`src/rtl/uart_cmd_pkg.sv`:
```
// Shared constants and types for the SRAM debug UART command protocol.
// Command/response byte values, request opcodes and completion codes.
package uart_cmd_pkg;

   localparam logic [7:0] CMD_HB_TOGGLE = 8'h01;
   localparam logic [7:0] CMD_WRITE     = 8'h02;
   localparam logic [7:0] CMD_READ      = 8'h03;
   localparam logic [7:0] CMD_PING      = 8'h04;

   localparam logic [7:0] RSP_HB     = 8'hAA;
   localparam logic [7:0] RSP_WR_ACK = 8'hAC;
   localparam logic [7:0] RSP_PONG   = 8'hEE;

   localparam int FRAME_MAX = 5;

   typedef enum logic [1:0] {
      OP_HB_TOGGLE = 2'd0,
      OP_WRITE     = 2'd1,
      OP_READ      = 2'd2,
      OP_PING      = 2'd3
   } req_op_e;

   typedef enum logic [1:0] {
      ST_OK       = 2'd0,
      ST_TIMEOUT  = 2'd1,
      ST_BAD_BYTE = 2'd2
   } rsp_status_e;

   function automatic logic [7:0] cmd_byte(input req_op_e op);
      logic [7:0] b;
      unique case (op)
         OP_HB_TOGGLE: b = CMD_HB_TOGGLE;
         OP_WRITE:     b = CMD_WRITE;
         OP_READ:      b = CMD_READ;
         default:      b = CMD_PING;
      endcase
      return b;
   endfunction

   // Index of the final byte in the frame for each opcode.
   function automatic logic [2:0] frame_last(input req_op_e op);
      logic [2:0] n;
      unique case (op)
         OP_WRITE: n = 3'd4;
         OP_READ:  n = 3'd2;
         default:  n = 3'd0;
      endcase
      return n;
   endfunction

   function automatic logic [7:0] ack_byte(input req_op_e op);
      return (op == OP_WRITE) ? RSP_WR_ACK : RSP_PONG;
   endfunction

endpackage

```
`src/rtl/uart_sram_cmd_master.sv`:
```
// Host-side SRAM debug UART initiator: serializes one request into
// command bytes, then parses the reply into a single completion.
module uart_sram_cmd_master
   import uart_cmd_pkg::*;
#(
   parameter int unsigned TIMEOUT_CYCLES = 1_000_000
) (
   input  logic        clk,
   input  logic        rst,
   input  logic        req_valid,
   output logic        req_ready,
   input  logic [1:0]  req_op,
   input  logic [15:0] req_addr,
   input  logic [15:0] req_wdata,
   output logic        rsp_valid,
   output logic [1:0]  rsp_status,
   output logic [15:0] rsp_rdata,
   output logic        hb_seen,
   output logic [7:0]  tx_data,
   output logic        tx_send,
   input  logic        tx_busy,
   input  logic [7:0]  rx_data,
   input  logic        rx_valid
);

   typedef enum logic [2:0] {
      S_IDLE,
      S_SEND,
      S_DRAIN,
      S_RESP,
      S_DONE
   } state_e;

   localparam logic [31:0] TIMER_TERM = 32'(TIMEOUT_CYCLES - 1);
   localparam logic [31:0] TIMER_MAX  = '1;

   state_e      state_q;
   state_e      state_d;
   req_op_e     op_q;
   logic [7:0]  frame_q [FRAME_MAX];
   logic [2:0]  idx_q;
   logic [2:0]  last_q;
   logic        guard_q;
   logic [31:0] timer_q;
   logic [7:0]  rd_hi_q;
   logic        rd_have_q;
   logic [1:0]  status_q;
   logic [15:0] rdata_q;
   logic        hb_q;

   logic        accept;
   logic        send_go;
   logic        rx_hb;
   logic        done;
   logic [1:0]  done_status;
   logic [15:0] done_rdata;
   logic        timer_clr;
   logic        timer_inc;
   logic        take_hi;
   logic        hb_d;

   assign accept  = req_valid && (state_q == S_IDLE);
   assign send_go = (state_q == S_SEND) && !guard_q && !tx_busy;
   assign rx_hb   = rx_valid && (rx_data == RSP_HB);

   assign req_ready  = (state_q == S_IDLE);
   assign tx_send    = send_go;
   assign tx_data    = send_go ? frame_q[idx_q] : 8'h00;
   assign rsp_valid  = (state_q == S_DONE);
   assign rsp_status = status_q;
   assign rsp_rdata  = rdata_q;
   assign hb_seen    = hb_q;

   always_comb begin
      state_d     = state_q;
      done        = 1'b0;
      done_status = ST_OK;
      done_rdata  = '0;
      timer_clr   = 1'b0;
      timer_inc   = 1'b0;
      take_hi     = 1'b0;
      // Heartbeats are filtered everywhere except while parsing a reply.
      hb_d        = rx_hb && (state_q != S_RESP);
      unique case (state_q)
         S_IDLE: begin
            if (req_valid) state_d = S_SEND;
         end
         S_SEND: begin
            if (send_go && idx_q == last_q) state_d = S_DRAIN;
         end
         S_DRAIN: begin
            if (!guard_q && !tx_busy) begin
               if (op_q == OP_HB_TOGGLE) begin
                  done    = 1'b1;
                  state_d = S_DONE;
               end else begin
                  timer_clr = 1'b1;
                  state_d   = S_RESP;
               end
            end
         end
         S_RESP: begin
            if (rx_valid) begin
               timer_clr = 1'b1;
               if (op_q == OP_READ) begin
                  if (rd_have_q) begin
                     done       = 1'b1;
                     done_rdata = {rd_hi_q, rx_data};
                     state_d    = S_DONE;
                  end else begin
                     take_hi = 1'b1;
                  end
               end else begin
                  unique case (1'b1)
                     (rx_data == ack_byte(op_q)): begin
                        done    = 1'b1;
                        state_d = S_DONE;
                     end
                     rx_hb: hb_d = 1'b1;
                     default: begin
                        done        = 1'b1;
                        done_status = ST_BAD_BYTE;
                        state_d     = S_DONE;
                     end
                  endcase
               end
            end else if (timer_q == TIMER_TERM) begin
               done        = 1'b1;
               done_status = ST_TIMEOUT;
               state_d     = S_DONE;
            end else begin
               timer_inc = 1'b1;
            end
         end
         S_DONE: begin
            state_d = S_IDLE;
         end
         default: state_d = S_IDLE;
      endcase
   end

   always_ff @(posedge clk or posedge rst) begin
      if (rst) begin
         state_q   <= S_IDLE;
         op_q      <= OP_HB_TOGGLE;
         for (int i = 0; i < FRAME_MAX; i++) frame_q[i] <= '0;
         idx_q     <= '0;
         last_q    <= '0;
         guard_q   <= 1'b0;
         timer_q   <= '0;
         rd_hi_q   <= '0;
         rd_have_q <= 1'b0;
         status_q  <= ST_OK;
         rdata_q   <= '0;
         hb_q      <= 1'b0;
      end else begin
         state_q <= state_d;
         hb_q    <= hb_d;
         // Covers the cycle before tx_busy rises after a send.
         guard_q <= send_go;
         if (accept) begin
            op_q       <= req_op_e'(req_op);
            frame_q[0] <= cmd_byte(req_op_e'(req_op));
            frame_q[1] <= req_addr[15:8];
            frame_q[2] <= req_addr[7:0];
            frame_q[3] <= req_wdata[15:8];
            frame_q[4] <= req_wdata[7:0];
            idx_q      <= '0;
            last_q     <= frame_last(req_op_e'(req_op));
            rd_have_q  <= 1'b0;
         end else if (send_go) begin
            idx_q <= idx_q + 3'd1;
         end
         if (timer_clr) begin
            timer_q <= '0;
         end else if (timer_inc && timer_q != TIMER_MAX) begin
            timer_q <= timer_q + 32'd1;
         end
         if (take_hi) begin
            rd_hi_q   <= rx_data;
            rd_have_q <= 1'b1;
         end
         if (done) begin
            status_q  <= done_status;
            rdata_q   <= done_rdata;
            rd_have_q <= 1'b0;
         end
      end
   end

endmodule
```
`config.mk`:
```
export PLATFORM = asap7
export DESIGN_NAME = uart_sram_cmd_master
export DESIGN_NICKNAME = d
export VERILOG_FILES = /design/src/rtl/uart_cmd_pkg.sv /design/src/rtl/uart_sram_cmd_master.sv
export SDC_FILE = /design/constraint.sdc
export NUM_CORES = 1
export LEC_CHECK = 0
export ABC_AREA = 1
export ABC_CLOCK_PERIOD_IN_PS = 230
export BUFFER_PORTS_ARGS = -buffer_cell BUFx4_ASAP7_75t_R
export CAP_MARGIN = 30
export CORE_ASPECT_RATIO = 2
export CORE_MARGIN = 1
export CORE_UTILIZATION = 25
export CORNER = BC
export CTS_CLUSTER_SIZE = 24
export DETAILED_ROUTE_END_ITERATION = 10
export PLACE_DENSITY = 0.48
export SKIP_LAST_GASP = 1
export SLEW_MARGIN = 5
export SYNTH_ARGS = -nofsm -noshare
export SYNTH_HDL_FRONTEND = slang
export SYNTH_SLANG_ARGS = --single-unit
```
`constraint.sdc`:
```
# times in ps, capacitances in fF
create_clock -name clk -period 230 [get_ports clk]
set_clock_uncertainty 5 [all_clocks]
set_input_delay 46 -clock clk [delete_from_list [all_inputs] [get_ports clk]]
set_output_delay 46 -clock clk [all_outputs]
set_load 2 [all_outputs]
```
# Word-level counts from Yosys, hierarchy flattened
# Cells that the tools add are included.
# classes
add_sub_neg	2
multipliers	0
div	0
order_cmp	1
eq_ne	20
n_shift	0
n_mux	56
bitwise_logic	1
reduce_logical	18
# op_table
op	n
$mux 16	4
$mux 32	2
$mux 3	11
$add 32x1->32 const B	1
$eq 32x20->1 const B	1
$ne 32x32->1 const B	1
$mux 1	25
$bmux 8 s3	1
$mux 8	3
$pmux 3 s4	1
$pmux 3 s3	1
$eq 8x8->1	1
$eq 8x8->1 const B	1
$logic_and 1x1->1	8
$mux 2	4
$ne 4x4->1 const B	2
$mux 7	1
$eq 3x2->1 const B	2
$pmux 3 s2	1
$reduce_and 6->1	1
$eq 2x1->1 const B	2
$eq 2x2->1 const B	2
$ge 4x4->1 const B	1
$logic_not 2->1	2
15 further kinds	19
# word_totals
ff_bits	112
latch_bits	0
ramBits	0
mem_bits_ro	0
input_bits	47
out_inout_bits	30
wordCells	114
mem_count	0

# Longest topological paths before layout
# Gate-level depths: netlist of run 1.
# logic_depth
depth_word	8
depth_mapped	11
ltp_nobuf	10

# Worst setup path after synthesis of run 1
# OpenSTA, ideal clock, no wires.
# synth_timing
kind	flip-flop to flip-flop
start	register timer_q[0]
end	register timer_q[28]
setup_ps	15.4
arrival_time_ps	200.9
required_time_ps	209.6
path_slack_ps	8.6
path_stages_with_launch	10
path_buffers	0
period_less_slack_ps	221.4
path_cell_list	DFFASRHQNx1 > NOR2x2 > NAND2x2 > NOR2x2 > NAND2x2 > NOR2x1 > AND2x2 > NOR2x1 > NAND2x1 > OAI21x1
# synth_via
elab_chain_cells	6
word_cells_on_any_way	10
cone_classes	add/sub (1); eq/ne (2); mux (5); reduce/logical (2)
# synth_rtl
element	line_no	source
from (decl)	uart_sram_cmd_master.sv:44	logic [31:0] timer_q;
from (signal assigned)	uart_sram_cmd_master.sv:177	timer_q <= timer_q + 32'd1;
branches (longest 6 deep; another with $add 32x1->32)	--	
# Parallel ways; which one is timed is not known. The select of a mux whose other input is x is not followed.
# A chain may end at the register's enable or synchronous reset.

# Worst setup path in the final report of run 1
# layout_timing
start	register idx_q[1]
end	output tx_data[6]
# layout_via
elab_chain_cells	5
# layout_rtl
element	line_no	source
from (decl)	uart_sram_cmd_master.sv:41	logic [2:0] idx_q;
from (signal assigned)	uart_sram_cmd_master.sv:172	idx_q <= idx_q + 3'd1;
$not 3->4 (not written as such)	uart_sram_cmd_master.sv:68	assign tx_data = send_go ? frame_q[idx_q] : 8'h00;
$bmux 8 s3	uart_sram_cmd_master.sv:68	
$mux 8 (not written as such) (2 in series)	uart_sram_cmd_master.sv:68	
$mux 8	uart_sram_cmd_master.sv:68	
to (decl)	uart_sram_cmd_master.sv:19	output logic [7:0] tx_data,
# Every way passes these cells. The select of a mux whose other input is x is not followed.

==> metrics, run 1 <==
reg2reg setup slack 0.2 ps; synthesized instance count 703; pwr dens 28900 nW/um^2; synth-to-layout area growth 30.0%; M2 usage a little over an eighth; global route total overflow 0; layout cell share with drive strength beyond 1 27.9%; crit start category flip-flop; first-pass GRT wire length around 3300 um; Yosys warning count 1; Multi-input gate area 48.2 um^2; GR peak layer M2; pin count of the biggest net entering global routing 28; Final period util 109%; Clock Tree Root BUFx8; final setup vio count 9; vias in the first global route a little over 6000; worst-case reg-to-reg path depth 12; Crit-path slowest cell DFFASRHQNx1; hold endpoint frame_q[17]; post-DR vias/cell 5.81; wire per inst 1.84 um; Clock Path Buffers 2; Cell Area, Synth ~95 um^2; dpl hpwl 1580 um; FF+latch area about 40 um^2; CP Max Fanout 11; grt M3 use a little over a tenth; Worst Setup SP idx_q[1]; total number of vias 6805; Hold Crit Class input pin to flip-flop; wire length on M3 between 1000 and 1500 um; die area 468 um^2; setup slack after layout -21.2 ps; total track usage 5.68%; Max rail drop VDD 6.36 mV; synthesized flop and latch total 106; final antenna-violating net count 0; std cell rows 102; Clk pin slew, worst setup/hold paths 16 ps; Reg2Reg Capture Point timer_q[21]; H-tree depth 3; Pre-antenna DRT Iters 3; RSZ-0062 raised after global routing true; fin util 32.7%; Min Clock Period, post-route 251 ps; CTS Buf Count 9; post-synthesis cell type count 33; outcome complete, but fails checks; CP bufs+invs 2; Max Clk Rate 3980 MHz; Layout Cells excl Fill 1172; Req. time, crit path 179 ps; clock network latency to the later pin of the worst-skew pair 45 ps; Synth area leader DFFASRHQNx1; Cells on Worst Hold Path 2; WL M4 144 um; Hold Vio Cnt, Final 0; Die Ht between 20 and 30 um; I/O Buffers between 70 and 80; worst slew pin tran 102 ps; worst rel slew slack 68.0%; max-slew violations 0; Max Cap Viol 0; Critical R2R Launch state_q[1]; failing checks negative setup slack; Die W about 16 um; DRT M2 WL 934 um; Post-Place Cells 1115; Hold Slack 12.8 ps; final WL between 2000 and 2500 um; Tot Pwr between 3000 and 4000 uW; Synth Area per Inst 0.136 um^2; sequential area share after synthesis between 40% and 50%; # fillers roughly 1900; nets 1010; DRC 0; share of the synthesized area in the top cell type 42.1%; crit path capture type output pin; I/O pins 77; Worst EP arrival 200 ps; M4 GRT Util 1.57%; cell chain of the critical path BUFx3, AND2x4, AO21x1, OA211x2, BUFx4; CP max stage delay 48 ps; Largest delay share family, worst path flip-flops; CTS tree built; P_leak 0.0661 uW; Hold Startpoint req_addr[1]; RePlAce Congestion 0.532; DRT iter0 DRCs 181; TritonCTS sink count 106; core area 379 um^2; synth top area cells DFFASRHQNx1, NAND2x1, NOR2x1; Initial Util between 20% and 30%; critical setup path kind flip-flop to output pin; ant diodes 0
where the power goes:
group          leakage, uW  internal [uW]  total [uW]  switching, uW
combinational       0.0528            957        1970           1010
clock              0.00182            208         465            257
sequential          0.0115            953        1150            200
worst max path at each step:
stage	end	slack, ps	depth (start not counted)
2_1_floorplan	timer_q[28]	9	9
4_1_cts	tx_data[3]	-24	5
6_report	tx_data[6]	-21	5
3_5_place_dp	timer_q[28]	8	9
3_3_place_gp	timer_q[28]	9	9
5_1_grt	tx_data[2]	-27	7
sequential cells by signal, indices dropped and copies added, names as in the netlist:
| signal | flops |
|---|---|
| frame_q | 35 |
| guard_q | 1 |
| hb_seen | 1 |
| idx_q | 3 |
| last_q | 2 |
| op_q | 2 |
| rd_have_q | 1 |
| rd_hi_q | 8 |
| rsp_rdata | 16 |
| rsp_status | 2 |
| state_q | 3 |
| timer_q | 32 |
per-stage QoR:
step                      setup slack [ps]  cell area, um^2  TNS (ps)
final                                -21.2              124      -158
after global routing                 -27.4              124      -373
after CTS                            -24.3              120      -190
after detailed placement              7.61              116         0
after global placement                9.09              116         0
after floorplan                       8.64              100         0
per-layer routing:
layer,vias up,share of wire [%]
M6,0,0
M3,234,48
M2,3884,43
M4,30,6.7
M1,2657,-
M7,-,0
M5,0,2.2
cell type report:
cell class                 count  area share [%]
clock inverter                 4           0.494
inverter                      99            3.59
clock buffer                  12            1.45
multi-input combinational    463            38.9
sequential                   106            32.4
tap                          204            4.80
tie                          106            3.74
timing repair buffer         178            14.6
cell usage after synthesis, drive strengths merged:
cell type,n
OAI21,58
NAND3,15
XOR2,16
NOR2,91
AO22,2
AO32,4
OR4,10
XNOR2,7
AND4,2
AOI221,3
OR2,1
AND3,36
AOI21,16
TIEHI,1
DFFASRHQN,106
BUF,34
INV,99
AO221,1
AO21,58
NAND2,105
NOR3,6
AND2,15
OA211,9
OA21,6
OR3,2
cell usage in the layout (no fill, tap or decap), types with 15 or more instances in the layout:
cell         netlist  final
BUFx3              8     80
NOR2x1            87     84
AO21x1            58     58
AND3x1            35     35
INVx1             97     93
OAI21x1           58     58
DFFASRHQNx1      106    106
BUFx6f             6     15
TIEHIx1            1    106
AOI21x1           16     16
XOR2x2            16     16
NAND2x1          101     99
BUFx4              0     74
repair_timing:
item	in CTS	in global routing
setup buffers	10	25
resized for setup	11	28
setup endpoints to repair	10	41
pin swaps	2	11
cloned	2	5
hold buffers	0	0
cell families (layout without fill, tap and decap cells):
kind of cell / after synthesis / in the layout / synth area share, %
other cells: 1 / 106 / 0.0459
simple gates: 283 / 283 / 28.5
xor+xnor: 23 / 23 / 3.87
compound gates: 157 / 157 / 17.7
flops: 106 / 106 / 42.1
buf+inv: 133 / 293 / 7.77
Power figures use the tool's default switching activity.
==> inputs of run 2 (changes only) <==
ABC_AREA = default   (was 1)
==> run 2 against run 1 <==
The run still ends with negative setup slack unresolved. Die area shrank 12%. Fmax shrank 4.7%. Combinational power shrank 12%. Critical path type unchanged. Total power shrank 8.3%. Hold slack gained 0.50 ps. Via count shrank 9.6%. Clock-buffer cell count shrank 3.
==> metrics, run 2 <==
worst slew pin tran 71.3 ps; TritonCTS sink count 106; highest routed metal layer M5; I/O pins 77; Die Ht 27.8 um; I/O Buffers 76; fin util around 34%; worst-case reg-to-reg path depth 7; Post-Place Cells approximately 990; share of the synthesized area in the top cell type 48.3%; Hold Crit Class input pin to flip-flop; first-pass GRT wire length around 3200 um; wire length on M3 1230 um; Clock Path Buffers 2; synth-to-layout area growth 36.4%; # fillers 1626; P_leak 0.0651 uW; DRC 0; Async S/R FF share, synth 100%; pwr dens slightly below 30000 nW/um^2; Hold Slack between 10 and 15 ps; H-tree depth 3; Clock Tree Root BUFx8; post-DR vias/cell 5.98; std cell rows between 90 and 100; Hold Vio Cnt, Final 0; ys flop type DFFASRHQNx1; final setup vio count 62; Req. time, crit path 179 ps; RSZ-0062 raised after global routing true; Synth area leader DFFASRHQNx1; CTS Hold Bufs 0; synthesized instance count 567; Cells on Worst Hold Path 2; Min Clock Period, post-route 263 ps; synthesized flop and latch total 106; final WL 2070 um; Initial Util 25.2%; crit path capture type output pin; max-slew violations 0; CTS tree built; Synth top cells by count DFFASRHQNx1, INVx1, OA21x2; Max Cap Viol 0; WL M4 approximately 89 um; vias in the first global route 5831; Worst EP arrival around 210 ps; nets 881; die area 414 um^2; failing checks negative setup slack; wire per inst 2.01 um; CP Max Fanout 6; RePlAce Congestion 0.534; layout cell share with drive strength beyond 1 a little over two fifths; most common cell in the netlist DFFASRHQNx1; Synth Area per Inst 0.147 um^2; CTS Buf Count 9; final antenna-violating net count 0; largest register by flop count frame_q; post-synthesis cell type count 37; Clk pin slew, worst setup/hold paths roughly 17 ps; total track usage under 10%; ant diodes 0; global route total overflow 0; Max rail drop VDD 6.03 mV; sequential area share after synthesis roughly half; dpl hpwl 1540 um; setup slack after layout -33.4 ps; Final period util 115%; Layout Cells excl Fill a little over 1000; Pre-antenna DRT Iters 5; pin count of the biggest net entering global routing 30; worst rel slew slack between 70% and 80%; clock network latency to the later pin of the worst-skew pair 45 ps; DRT M2 WL 697 um; crit start category flip-flop; Yosys warning count 1; Largest register FFs 35; DRT iter0 DRCs around 110; outcome complete, but fails checks; core area 330 um^2; total number of vias 6151; critical setup path kind flip-flop to output pin; most frequent cells in the layout DFFASRHQNx1, TIEHIx1, BUFx3; synth top area cells DFFASRHQNx1, OA21x2, NAND2x1; Max Clk Rate roughly 3800 MHz; Die W approximately 15 um; Cell Area, Synth roughly 83 um^2
-- run 2: cell count changes after synthesis, moves of 19 or more --
cell / before / now
NOR2x1: 87 / 14
OA21x2: 6 / 65
NAND2x1: 101 / 45
OAI21x1: 58 / 24
INVx1: 97 / 65
AO21x1: 58 / 27
OR3x1: 2 / 28
OR2x2: 0 / 25
AND3x1: 35 / 16
-- run 2: through the flow --
stage               cell area [um^2]  TNS [ps]  worst slack, ps  total power [uW]
CTS                              112      -855            -35.0              3270
global route                     113     -1381            -42.0              3410
floorplan                       88.0      -478            -23.9              2290
detailed placement               106      -517            -17.6              2640
finish                           113     -1000            -33.4              3290
global placement                 106      -460            -16.0              2640
-- run 2: cell type report --
class | instances | area (um^2) | share of cell area (%)
sequential | 106 | 40.2 | 35.4
multi-input combinational | 363 | 38.5 | 33.9
timing repair buffer | 181 | 18.7 | 16.5
tap | 190 | 5.54 | 4.88
tie | 106 | 4.64 | 4.09
inverter | 66 | 3.02 | 2.66
clock buffer | 9 | 1.57 | 1.39
clock inverter | 7 | 1.17 | 1.03
timing repair inverter | 1 | 0.117 | 0.103
-- run 2: where the power goes --
group | total, uW | switching (uW) | internal (uW)
Clock | 482 | 279 | 204
Combinational | 1730 | 785 | 946
Sequential | 1070 | 167 | 907
Total | 3290 | 1230 | 2060
-- run 2: worst max-delay path, stage by stage, from the launching register on --
cell	delay (ps)
DFFASRHQNx1	52
BUFx3	19
INVx3	6
BUFx6f	14
NAND2x2	16
OAI22x1	11
AO22x1	21
AND2x2	15
BUFx6f	12
-- run 2: path summary, 6_finish.rpt --
path	slack, ps	endpoint	startpoint
max in group asynchronous	139	op_q[0]	rst
worst min register to register	33	rsp_rdata[10]	rd_hi_q[2]
worst max register to register	-23	timer_q[26]	timer_q[3]
worst max-delay path	-33	tx_data[7]	idx_q[1]
min in group asynchronous	15	frame_q[21]	rst
worst min-delay path	13	rsp_rdata[5]	rx_data[5]
-- run 2: repair_timing --
action | in CTS | in global routing
setup buffers | 11 | 11
pin swaps | 38 | 14
gates resized for setup | 57 | 18
setup endpoints to repair | 63 | 62
cloned | 7 | 0
-- run 2: logic make-up (layout without fill, tap and decap cells) --
group                  Yosys count  after routing  synth area share (%)
AO/OA/AOI/OAI                  171            171                  22.9
XOR/XNOR                         6              6                  1.16
buffers and inverters           98            264                  6.68
flip-flops                     106            106                  48.3
other                            1            106                0.0526
AND/OR/NAND/NOR                185            186                  20.9
-- run 2: metal layers --
layer | global-route usage [%] | up-vias
M6 | 0 | 0
M5 | 1.84 | 0
M4 | 1.58 | 48
M1 | - | 2371
M2 | 11.5 | 3532
M3 | 15.2 | 200
M7 | 0 | -
==> inputs of run 3 (changes only) <==
CORE_UTILIZATION = 35   (was 25)
PLACE_DENSITY = 0.6   (was 0.48)
SKIP_CTS_REPAIR_TIMING = 1   (was default)
==> run 3 against run 2 <==
Combinational power is 5% lower. The run still ends with negative setup slack unresolved. Global-route usage increased by 0.93 points. Die area fell by 26%. Fmax up 1.0%. Final area down 2.1%. Sequential power about the same. Highest routed layer unchanged. Clock power is essentially flat. Worst setup slack improved by 2.7 ps. Clock-buffer cell count rose by 2. Via count about the same. Hold slack improved by 1.8 ps. Final cell count is 3.5% lower.
==> metrics, run 3 (synthesized netlist as in run 2, its figures left out) <==
outcome complete, but fails checks; failing checks negative setup slack; RePlAce Congestion 0.559; Worst EP arrival 210 ps; setup slack after layout -30.7 ps; Die Ht 23.8 um; RSZ-0062 raised after global routing true; Clock Tree Root BUFx8; pin count of the biggest net entering global routing 29; Tot Pwr 3220 uW; I/O pins 77; clock network latency to the later pin of the worst-skew pair 43 ps; first-pass GRT wire length 2840 um; Max rail drop VDD 8.00 mV; H-tree depth 3; worst-case reg-to-reg path depth 10; Clock Path Buffers 2; final antenna-violating net count 0; Clk pin slew, worst setup/hold paths 15 ps; critical setup path kind flip-flop to output pin; dpl hpwl 1380 um; Final period util 113%; crit start category flip-flop; layout cell share with drive strength beyond 1 approximately two fifths; most frequent CP cell OA21x2; Req. time, crit path 179 ps; std cell rows 80; core area 234 um^2; vias in the first global route a little under 6000; TritonCTS sink count 106; cell chain of the critical path BUFx3, NAND2x1, OA211x2, OA21x2, OA21x2, BUFx4; total track usage 7.21%; CP Max Fanout 13; global route total overflow 0; nets 876; ant diodes 0; Cells on Worst Hold Path 2; CP max stage delay 49 ps; wire per inst 1.85 um; Largest register FFs 35; CP Depth 6; Pre-antenna DRT Iters 5; Min Clock Period, post-route 261 ps; dpl cell area about 100 um^2; CTS Buf Count 9; pwr dens 29000 nW/um^2; CTS tree built; Initial Util 35.5%; Hold Crit Class input pin to flip-flop; Hold Vio Cnt, Final 0; max-slew violations 0; Max Clk Rate 3840 MHz; P_leak around 0.063 uW; Max Cap Viol 0; Largest delay share family, worst path compound AO/OA/AOI/OAI gates; Die W ~13 um; CP bufs+invs 2; most frequent cells in the layout DFFASRHQNx1, TIEHIx1, BUFx3; I/O Buffers 76; final setup vio count 59; largest register by flop count frame_q; synth-to-layout area growth 33.5%; DRT iter0 DRCs 188; DRC 0; crit path capture type output pin; total number of vias approximately 6000; die area slightly above 300 um^2; Post-Layout Inst Area between 100 and 150 um^2; post-DR vias/cell roughly 6.2; final WL between 1500 and 2000 um; Crit-path slowest cell DFFASRHQNx1; worst rel slew slack about 70%; worst slew pin tran 95.6 ps
==> run 3: layout make-up <==
| type | instances | area [um^2] |
|---|---|---|
| flip-flops and latches | 106 | 40.2 |
| fillers | 1267 | 123 |
| repair buffers | 176 | 17.7 |
| multi-input cells | 363 | 38.5 |
| repair inverters | 1 | 0.0583 |
| inverters | 66 | 2.96 |
| clock inverters | 4 | 0.292 |
| well taps | 160 | 4.67 |
| clock buffers | 11 | 2.04 |
| tie cells | 106 | 4.64 |
==> run 3: worst paths after layout <==
kind                          startpoint             to  slack [ps]
hold reg to reg            rsp_rdata[13]  rsp_rdata[13]          33
setup reg to reg              timer_q[0]  rsp_rdata[11]         -14
min in group asynchronous            rst    timer_q[31]          16
hold / removal                rx_data[7]   rsp_rdata[7]          15
max in group asynchronous            rst        guard_q         138
setup / recovery                idx_q[1]     tx_data[1]         -31
==> run 3: stage by stage <==
stage	std cells	hold WS, ps	setup slack (ps)	TNS (ps)	utilization (%)
floorplan	672	32.6	-23.9	-478	-
global placement	951	34.0	-13.3	-240	44.7
detailed placement	951	33.9	-16.5	-331	44.7
CTS	966	13.4	-37.9	-796	45.7
global route	993	11.7	-37.4	-971	47.4
finish	993	15.2	-30.7	-626	47.4
==> run 3: power breakdown <==
| group | switching [uW] | leakage, uW | internal (uW) |
|---|---|---|---|
| Clock | 238 | 0.00202 | 245 |
| Combinational | 749 | 0.0494 | 905 |
| Sequential | 176 | 0.0118 | 909 |
| Total | 1160 | 0.0632 | 2060 |
==> run 3: metal layers <==
layer / track usage, % / up-vias / routed length [um]
M1: - / 2360 / -
M2: 13.7 / 3469 / 603
M3: 16.7 / 268 / 1060
M4: 2.41 / 50 / 118
M5: 2.09 / 0 / 54
M6: 0 / 0 / 0
M7: 0 / - / 0
